--- config.mk ---
export PLATFORM = ihp-sg13g2
export DESIGN_NAME = id_regread_pipe
export DESIGN_NICKNAME = d
export VERILOG_FILES = /design/src/rtl/id_regread_pipe.sv
export SDC_FILE = /design/constraint.sdc
export NUM_CORES = 1
export LEC_CHECK = 0
export ABC_AREA = 1
export BUFFER_PORTS_ARGS = -buffer_cell sg13g2_buf_2
export CORE_ASPECT_RATIO = 1.5
export CORE_UTILIZATION = 25
export DETAILED_ROUTE_END_ITERATION = 16
export PLACE_DENSITY = 0.46
export REMOVE_ABC_BUFFERS = 1
export SYNTH_ARGS = -nofsm -noshare
export SYNTH_HDL_FRONTEND = slang
export SYNTH_SLANG_ARGS = --single-unit
--- constraint.sdc ---
create_clock -name clk -period 1.7 [get_ports clk]
set_clock_uncertainty 0.05 [all_clocks]
set_input_delay 0.17 -clock clk [delete_from_list [all_inputs] [get_ports clk]]
set_output_delay 0.17 -clock clk [all_outputs]
set_load 0.05 [all_outputs]
--- src/rtl/id_regread_pipe.sv ---
// id_regread_pipe: decode-stage register read with pending-write scoreboard and registered ID/EX stage.
// Define ID_BYPASS_EN to forward the same-cycle writeback value into operand capture.
module id_regread_pipe #(
  parameter int WIDTH    = 16,
  parameter int NREGS    = 8,
  parameter int ADDR_W   = $clog2(NREGS),
  parameter int LINK_REG = 7
) (
  input  logic              clk,
  input  logic              reset_n,
  input  logic              in_valid,
  output logic              in_ready,
  input  logic [ADDR_W-1:0] in_sr1,
  input  logic [ADDR_W-1:0] in_sr2,
  input  logic [ADDR_W-1:0] in_dr,
  input  logic              in_dr_we,
  input  logic              in_link,
  input  logic [WIDTH-1:0]  in_imm,
  input  logic              flush,
  input  logic              wb_valid,
  input  logic [ADDR_W-1:0] wb_dr,
  input  logic              wb_sel_pc,
  input  logic [WIDTH-1:0]  wb_data,
  input  logic [WIDTH-1:0]  wb_pc,
  output logic              out_valid,
  input  logic              out_ready,
  output logic [WIDTH-1:0]  out_sr1_data,
  output logic [WIDTH-1:0]  out_sr2_data,
  output logic [WIDTH-1:0]  out_imm,
  output logic [ADDR_W-1:0] out_dr,
  output logic              out_dr_we
);
  logic [WIDTH-1:0]  r_regs [NREGS];
  logic [NREGS-1:0]  r_pend;
  logic [NREGS-1:0]  w_pend_nxt;
  logic [ADDR_W-1:0] w_dest;
  logic [WIDTH-1:0]  w_wb_val;
  logic [WIDTH-1:0]  w_op1;
  logic [WIDTH-1:0]  w_op2;
  logic              w_hit1;
  logic              w_hit2;
  logic              w_hazard;
  logic              w_acc;
  assign w_dest   = in_link ? ADDR_W'(LINK_REG) : in_dr;
  assign w_wb_val = wb_sel_pc ? wb_pc : wb_data;
`ifdef ID_BYPASS_EN
  assign w_hit1 = wb_valid && (wb_dr == in_sr1);
  assign w_hit2 = wb_valid && (wb_dr == in_sr2);
`else
  assign w_hit1 = 1'b0;
  assign w_hit2 = 1'b0;
`endif
  assign w_op1    = w_hit1 ? w_wb_val : r_regs[in_sr1];
  assign w_op2    = w_hit2 ? w_wb_val : r_regs[in_sr2];
  // WAW gets no bypass relief: the old writer must retire before a new one issues
  assign w_hazard = in_valid && ((r_pend[in_sr1] && !w_hit1) || (r_pend[in_sr2] && !w_hit2) ||
                                 (in_dr_we && r_pend[w_dest]));
  assign in_ready = (!out_valid || out_ready) && !w_hazard && !flush;
  assign w_acc    = in_valid && in_ready;
  // clears first so a same-cycle set on the same index wins
  always_comb begin
    w_pend_nxt = r_pend;
    if (flush && out_valid && out_dr_we) w_pend_nxt[out_dr] = 1'b0;
    if (wb_valid) w_pend_nxt[wb_dr] = 1'b0;
    if (w_acc && in_dr_we) w_pend_nxt[w_dest] = 1'b1;
  end
  always_ff @(posedge clk or negedge reset_n) begin
    if (!reset_n) begin
      for (int i = 0; i < NREGS; i++) r_regs[i] <= '0;
      r_pend <= '0;
    end else begin
      if (wb_valid) r_regs[wb_dr] <= w_wb_val;
      r_pend <= w_pend_nxt;
    end
  end
  always_ff @(posedge clk or negedge reset_n) begin
    if (!reset_n) begin
      out_valid    <= 1'b0;
      out_sr1_data <= '0;
      out_sr2_data <= '0;
      out_imm      <= '0;
      out_dr       <= '0;
      out_dr_we    <= 1'b0;
    end else if (w_acc) begin
      out_valid    <= 1'b1;
      out_sr1_data <= w_op1;
      out_sr2_data <= w_op2;
      out_imm      <= in_imm;
      out_dr       <= w_dest;
      out_dr_we    <= in_dr_we;
    end else if (flush || out_ready) begin
      out_valid <= 1'b0;
    end
  end
endmodule

==> results.json, run 1 <==
{
  "outcome": "finished with violations",
  "violations": "max-fanout violations",
  "crit_path_end_kind": "output pin",
  "diodes": 0,
  "grt_use_total_pct": 6.54,
  "rsz0062_at_grt": "false",
  "synth_seq_area_share_pct": 50.0,
  "syn-instance-count": 1116,
  "drive_above_1_share_pct": 16.9,
  "die_area_mm2": 0.0948,
  "final_hold_viol_count": 0,
  "numCtsBuffers": 49,
  "core_mm2": 0.0729,
  "port-buffer-count": 122,
  "cts.sinks": 189,
  "postRouteAntennaNets": 0,
  "synthesis.area_mm2": 0.0185,
  "period_minus_slack_ns": 1.50,
  "fin_util_pct": 31.0,
  "drt_wl_total_mm": 47.2,
  "clock_latency_ns": 0.30,
  "netlist_top_cells_area": "dfrbpq_1, mux2_1, a21oi_1",
  "p_per_area_mw_per_mm2": 725,
  "use_metal2_pct": 15.8,
  "cts_tree": "built",
  "clkSlewWorstSetupHoldPaths_ns": 0.02,
  "drc": 0,
  "cts_root_buffer": "buf_16",
  "clockBufferDepth": 3,
  "yosysWarningCount": 1,
  "synthFlopType": "dfrbpq_1",
  "required_ns": 1.48,
  "hold_path_class": "in -> reg",
  "whs_endpoint": "out_valid$_DFFE_PN0P_",
  "drv_fanout": 1,
  "power.leakage_nw": 3290,
  "vdd_drop_max_v": 0.0101,
  "critPathKind": "reg -> out",
  "num_vias": 8868,
  "dp_hpwl_mm": 35.7,
  "grt_max_degree": 17,
  "hold_depth": 3,
  "die_height_um": 368,
  "fin_crit_sh_pct": 88.1,
  "start_kind": "flop",
  "r2r_slack_ns": 0.22,
  "drt_iter0_drc": 386,
  "synth_top_area_share_pct": 50.0,
  "r2r-start": "r_pend[6]$_DFF_PN0_",
  "num_tap_cells": 0,
  "grt_first_pass_wirelength_mm": 69.2,
  "cp.arrival_ns": 1.28,
  "ys_ff_latch": 189,
  "rows": 87,
  "routed_via_density": 6.45,
  "metal4_usage_pct": 0.0936,
  "synth_commonest_cells": "a21oi_1, dfrbpq_1, o21ai_1",
  "grt_pass1_vias": 9086,
  "timing.rr.end": "out_sr2_data[10]$_DFFE_PN0P_",
  "drt_pass1_iterations": 4,
  "setup_tns_ns": 0,
  "syn_to_final_growth_pct": 22.0,
  "busiest_layer": "Metal2",
  "r2r_cells": 12,
  "globalplace.congestion": 0.494,
  "slew_headroom_pct": 86.3,
  "ctsResizeCount": 0,
  "final_nets": 1442,
  "yosysUniqueCellTypes": 24,
  "min_from": "out_ready",
  "yosysMostFrequentCell": "a21oi_1",
  "slew_viol_final": 0,
  "start_util_pct": 25.4,
  "synth_area_per_cell_um2": 16.6,
  "synth_area_leader_cell": "dfrbpq_1",
  "htreeDepth": 5,
  "wl_per_cell_um": 34.3,
  "drv_cap": 0,
  "overflow": 0,
  "use_metal3_pct": 10.7,
  "p_total_mw": 16.4,
  "worst_slew_pin_slew_ns": 0.344,
  "boundaryPins": 123,
  "dieWidth_um": 257,
  "cp_max_fo": 4,
  "antenna_found_initial": 0,
  "setup_viol": 0,
  "fmax_ghz": 0.668
}
-- kinds of logic after synthesis --
logic type	share of synthesized area [%]
AOI/OAI and AO/OA	18.3
and+or+nand+nor	12.6
DFF	50.0
buffers and inverters	8.71
muxes	10.4
-- layout make-up --
cell class              count  area [µm²]
clock inverters             3        16.3
inverters                  85         464
clock buffers              49        2220
fillers                  4823       50300
flip-flops and latches    189        9260
repair buffers            310        2980
multi-input cells         738        7650
-- cells in the final DEF (no fill, tap or decap) --
cell type	netlist	layout
inv_2	1	1
a21oi_1	197	197
nor3_2	1	1
dlygate4sd3_1	0	18
and3_1	29	29
buf_16	4	51
nand2b_1	2	2
mux2_1	106	106
nand2_2	21	21
dfrbpq_1	189	189
o21ai_1	139	139
nand2_1	123	123
buf_1	77	138
buf_8	13	13
nand4_1	14	14
buf_4	2	5
buf_2	8	134
nor3_1	16	16
nor2_2	6	6
nor2_1	29	29
inv_1	84	87
nand3_1	14	14
nor2b_1	1	1
a22oi_1	32	32
nand3b_1	8	8
-- worst max path at each step --
stage | startpoint | to | slack [ns] | cells after the start
2_1_floorplan | in_sr2[1] | r_pend[0]$_DFF_PN0_ | -1.29 | 10
3_3_place_gp | in_sr1[0] | out_sr1_data[6]$_DFFE_PN0P_ | 0.11 | 10
3_5_place_dp | in_sr1[2] | out_sr2_data[11]$_DFFE_PN0P_ | 0.07 | 13
4_1_cts | r_pend[6]$_DFF_PN0_ | in_ready | 0.19 | 8
5_1_grt | r_pend[6]$_DFF_PN0_ | in_ready | 0.02 | 8
6_report | r_pend[6]$_DFF_PN0_ | in_ready | 0.20 | 8
-- report_power, final --
group          internal, mW  switching, mW
sequential             7.42          0.464
clock                  4.18           1.67
combinational         0.998           1.65
-- state kept, by name (all words and copies together), names as in the netlist --
name,cells
out_dr_we,1
out_dr,3
r_pend,8
r_regs,128
out_valid,1
out_sr2_data,16
out_imm,16
out_sr1_data,16
-- critical path: stages (launching register included) --
cell and delay, ns:
dfrbpq_1 0.21, a21oi_1 0.12, o21ai_1 0.07, nand3_1 0.05, nand2_1 0.06, nor2_1 0.12
nand2_2 0.10, a21oi_1 0.08, buf_2 0.16
-- routing by layer --
layer   part of all wire (%)  routed length [µm]
Metal2                    52               24500
Metal4                   2.2                1030
Metal5                 0.015                   7
Metal3                    46               21600
-- timing repair --
action / in CTS / in global routing
setup buffers: 0 / 0
endpoints found under the hold margin: 18 / 0
hold buffers: 18 / 0
-- per-stage QoR --
stage,cell area [µm²],hold slack [ns],setup WS [ns],cells
after floorplan,17400,0.201,-1.29,1012
after global placement,20100,0.237,0.110,1304
after detailed placement,20100,0.240,0.0740,1304
after CTS,22600,0.0325,0.187,1374
after global routing,22600,0.0414,0.0216,1374
final,22600,0.0539,0.202,1374
(Power assumes the default switching activity.)
==> inputs of run 2 (changes only) <==
- CORE_MARGIN: default -> 22
==> results.json, run 2 (synthesized netlist as in run 1, its figures left out) <==
{
  "final_common_cell": "a21oi_1",
  "num_tap_cells": 0,
  "final_cell_mix": "a21oi_1, dfrbpq_1, buf_2",
  "postCtsSetupBuffers": 0,
  "cp_max_fo": 4,
  "power.leakage_nw": 3340,
  "die_area_mm2": 0.100,
  "critPathKind": "reg -> out",
  "syn_to_final_growth_pct": 22.5,
  "diodes": 0,
  "required_ns": 1.48,
  "dpl_worst_slack_ns": 0.0474,
  "wl_per_cell_um": 36.0,
  "cts.sinks": 189,
  "clock_latency_ns": 0.30,
  "port-buffer-count": 122,
  "crit_path_end_kind": "output pin",
  "slew_viol_final": 0,
  "crit_chain": "a21oi_1, o21ai_1, nand3_1, nand2_1, nor2_2, buf_2, nand2_2, buf_1, a21oi_1, buf_4",
  "numCtsBuffers": 49,
  "whs_endpoint": "out_dr_we$_DFFE_PN0P_",
  "fin_crit_sh_pct": 92.1,
  "grt_first_pass_wirelength_mm": 71.7,
  "worst_slew_pin_slew_ns": 0.493,
  "rows": 88,
  "fmax_ghz": 0.639,
  "antenna_found_initial": 0,
  "globalplace.congestion": 0.511,
  "clkSlewWorstSetupHoldPaths_ns": 0.02,
  "drv_cap": 0,
  "r2r_cells": 12,
  "grt_pass1_vias": 9074,
  "cts_tree": "built",
  "setup_tns_ns": 0,
  "slowest_stage": "dfrbpq_1",
  "setup_viol": 0,
  "cpPeakStageDelay_ns": 0.23,
  "start_util_pct": 25.1,
  "grt_use_total_pct": 6.48,
  "final_hold_viol_count": 0,
  "core_mm2": 0.0738,
  "clockBufferDepth": 3,
  "largest-register": "r_regs",
  "hold_depth": 3,
  "drt_pass1_iterations": 5,
  "dp_hpwl_mm": 37.8,
  "rsz0062_at_grt": "false",
  "hold_slack_ns": 0.0376,
  "start_kind": "flop",
  "final_cells": 1377,
  "p_per_area_mw_per_mm2": 724,
  "boundaryPins": 123,
  "overflow": 0,
  "drc": 0,
  "drt_iter0_drc": 535,
  "vdd_drop_max_v": 0.0103,
  "min_from": "in_dr_we",
  "timing.critical_path.mode_cell": "a21oi_1",
  "cp.arrival_ns": 1.34,
  "drt_wl_total_mm": 49.6,
  "period_minus_slack_ns": 1.56,
  "r2r_slack_ns": 0.20,
  "slew_headroom_pct": 80.3,
  "cts_root_buffer": "buf_16",
  "num_vias": 8990,
  "largest_reg_flops": 128,
  "drive_above_1_share_pct": 18.4,
  "grt_max_degree": 17,
  "routed_via_density": 6.53,
  "r2r-start": "r_pend[3]$_DFF_PN0_",
  "dieWidth_um": 266,
  "final_nets": 1445,
  "timing.final.ws_setup_ns": 0.135,
  "outcome": "finished with violations",
  "die_height_um": 377,
  "timing.rr.end": "out_dr[2]$_DFFE_PN0P_",
  "placedCellCount": 1308,
  "violations": "max-fanout violations",
  "hold_path_class": "in -> reg",
  "drv_fanout": 1,
  "htreeDepth": 5,
  "postRouteAntennaNets": 0
}
-- run 2: metrics by stage --
stage | utilization (%) | area (µm²) | power (mW)
6_report | 30.8 | 22700 | 16.4
5_1_grt | 30.8 | 22700 | 17.1
4_1_cts | 30.7 | 22700 | 16.5
3_5_place_dp | 27.3 | 20200 | 10.6
3_3_place_gp | 27.3 | 20200 | 10.6
2_1_floorplan | - | 17400 | 9.48
-- run 2: worst max-delay path: cells and delay by family (launching register included) --
family | cells | cell delay (ns)
buffers and inverters | 3 | 0.33
AO/OA/AOI/OAI | 3 | 0.25
AND/OR/NAND/NOR | 4 | 0.24
flip-flops | 1 | 0.23
-- run 2: report_power, final --
part	internal, mW	switching [mW]
registers	7.43	0.475
clock network	4.18	1.67
logic	1.01	1.67
total	12.6	3.82
-- run 2: worst max path at each step --
stage                                    from                          end  slack [ns]
after floorplan                     in_sr2[1]          r_pend[0]$_DFF_PN0_       -1.29
after global placement              in_sr2[1]  out_sr1_data[7]$_DFFE_PN0P_        0.08
after detailed placement            in_sr2[1]  out_sr1_data[7]$_DFFE_PN0P_        0.05
after CTS                 r_pend[2]$_DFF_PN0_                     in_ready       0.004
after global routing      r_pend[5]$_DFF_PN0_                     in_ready       0.006
final                     r_pend[3]$_DFF_PN0_                     in_ready        0.14
-- run 2: timing repair --
item / 4_1_cts / 5_1_grt
resized for setup: 1 / 8
gates cloned: 0 / 0
hold endpoints to repair: 17 / 0
hold buffers: 17 / 0
setup endpoints to repair: 1 / 6
-- run 2: area by class of cell --
cell class,count,area [µm²]
clock inverters,3,16.3
inverters,85,466
flip-flops and latches,189,9270
clock buffers,49,2220
fillers,4877,51100
repair buffers,313,3060
multi-input cells,738,7660
-- run 2: per-layer routing --
metal	GRT usage, %	vias up	routed length, µm
Metal1	-	4506	-
Metal2	15.7	4214	24800
Metal3	10.5	266	22700
Metal4	0.269	4	2060
Metal5	0	-	14
==> inputs of run 3 (changes only) <==
- CORE_UTILIZATION: 25 -> 23
- PLACE_DENSITY: 0.46 -> 0.43
==> results.json, run 3 (synthesized netlist as in run 1, its figures left out) <==
{
  "wl_per_cell_um": 36.1,
  "fmax_ghz": 0.682,
  "start_kind": "flop",
  "dieWidth_um": 276,
  "clkSlewWorstSetupHoldPaths_ns": 0.02,
  "final_hold_viol_count": 0,
  "boundaryPins": 123,
  "drv_cap": 0,
  "worst_slew_pin_slew_ns": 0.541,
  "rows": 91,
  "final_cell_mix": "a21oi_1, dfrbpq_1, buf_2",
  "setup_viol": 0,
  "slew_viol_final": 0,
  "core_mm2": 0.0796,
  "drc": 0,
  "start_util_pct": 23.3,
  "crit_chain": "a21oi_1, o21ai_1, nand3_1, nand2_1, nor2_1, nand2_2, a21oi_1, buf_2",
  "overflow": 0,
  "num_tap_cells": 0,
  "p_total_mw": 16.4,
  "r2r_cells": 11,
  "drv_fanout": 1,
  "period_minus_slack_ns": 1.47,
  "cpPeakStageDelay_ns": 0.23,
  "grt_max_degree": 17,
  "grt_use_total_pct": 6.07,
  "required_ns": 1.48,
  "globalplace.congestion": 0.518,
  "outcome": "finished with violations",
  "cp_num_cells": 8,
  "crit_buf_inv": 1,
  "critPathKind": "reg -> out",
  "die_height_um": 392,
  "wl_metal2_mm": 25.1,
  "fin_crit_sh_pct": 86.2,
  "largest-register": "r_regs",
  "hold_slack_ns": 0.0362,
  "drt_iter0_drc": 456,
  "crit_path_end_kind": "output pin",
  "crit_family": "compound AO/OA/AOI/OAI gates",
  "cts_tree": "built",
  "routed_via_density": 6.52,
  "antenna_found_initial": 1,
  "port-buffer-count": 122,
  "route.metal4.wl_mm": 1.90,
  "final_cells": 1379,
  "cts.sinks": 189,
  "placedCellCount": 1309,
  "grt_pass1_vias": 9266,
  "vdd_drop_max_v": 0.00714,
  "drt_wl_total_mm": 49.7,
  "clockBufferDepth": 3,
  "drt_pass1_iterations": 4,
  "htreeDepth": 5,
  "die_area_mm2": 0.108,
  "timing.critical_path.mode_cell": "a21oi_1",
  "cp_max_fo": 4,
  "cts_root_buffer": "buf_16",
  "p_per_area_mw_per_mm2": 726,
  "n_fill_cell": 5346,
  "ctsResizeCount": 0,
  "largest_reg_flops": 128,
  "clock_latency_ns": 0.30,
  "drive_above_1_share_pct": 17.9,
  "numCtsBuffers": 49,
  "slew_headroom_pct": 78.4,
  "final_common_cell": "a21oi_1",
  "syn_to_final_growth_pct": 21.7,
  "final_nets": 1446,
  "hold_depth": 3,
  "rsz0062_at_grt": "false",
  "postRouteAntennaNets": 0,
  "num_vias": 8993,
  "dp_hpwl_mm": 38.4,
  "hold_path_class": "in -> reg",
  "power.leakage_nw": 3710,
  "violations": "max-fanout violations",
  "cp.arrival_ns": 1.25,
  "grt_first_pass_wirelength_mm": 72.4,
  "slowest_stage": "dfrbpq_1",
  "dr_wl_metal3_mm": 22.7
}
==> run 3: changes by cell type in the layout (fill, tap and decap cells not counted), sizes merged <==
cell,before,now
buf,345,346
antennanp,0,1
==> run 3: repair_timing <==
| item | 4_1_cts | 5_1_grt |
|---|---|---|
| setup buffers | 0 | 0 |
| endpoints found under the hold margin | 17 | 0 |
| hold buffers | 17 | 0 |
| setup endpoints to repair | 0 | 0 |
==> run 3: metal layers <==
metal,track usage (%),up-vias,share of wire [%]
Metal1,-,4518,-
Metal2,14.6,4246,50
Metal3,9.88,229,46
Metal4,0.262,0,3.8
Metal5,0,-,0
==> run 3: layout make-up <==
class                      count  area (µm²)  share of cell area, %
sequential                   189        9260                   41.1
multi-input combinational    738        7650                   34.0
clock inverter                 3        16.3                 0.0725
inverter                      85         464                   2.06
timing repair buffer         314        2920                   12.9
antenna                        1        5.44                 0.0242
clock buffer                  49        2220                   9.86
==> run 3: where the power goes <==
part / switching (mW) / internal, mW
registers: 0.453 / 7.42
clock network: 1.67 / 4.18
logic: 1.66 / 0.985
==> run 3: path summary, 6_finish.rpt <==
check                                       start                       to  slack, ns
hold / removal                           in_dr_we    out_dr_we$_DFFE_PN0P_       0.04
setup reg to reg              r_pend[5]$_DFF_PN0_    out_dr[2]$_DFFE_PN0P_       0.25
setup / recovery              r_pend[5]$_DFF_PN0_                 in_ready       0.23
min in group asynchronous                 reset_n  r_regs[112]$_DFFE_PN0P_       0.17
hold reg to reg            out_imm[1]$_DFFE_PN0P_   out_imm[1]$_DFFE_PN0P_       0.24
max in group asynchronous                 reset_n   r_regs[14]$_DFFE_PN0P_       0.84
==> run 3: through the flow <==
step | TNS [ns] | area [µm²] | worst slack (ns) | utilization [%]
floorplan | -76.93 | 17400 | -1.29 | -
global placement | 0 | 20000 | 0.0413 | 25.2
detailed placement | 0 | 20000 | 0.0348 | 25.2
CTS | 0 | 22500 | 0.151 | 28.3
global route | 0 | 22500 | 0.0298 | 28.3
finish | 0 | 22500 | 0.235 | 28.3
==> run 3: worst reg2reg max path, stage delays in order (launching register included) <==
cell	delay [ns]
dfrbpq_1	0.23
a21oi_1	0.11
o21ai_1	0.07
nand3_1	0.04
nand2_1	0.06
nor2_1	0.09
nand2_2	0.08
nor3_2	0.09
buf_2	0.12
buf_1	0.17
buf_1	0.14
o21ai_1	0.07
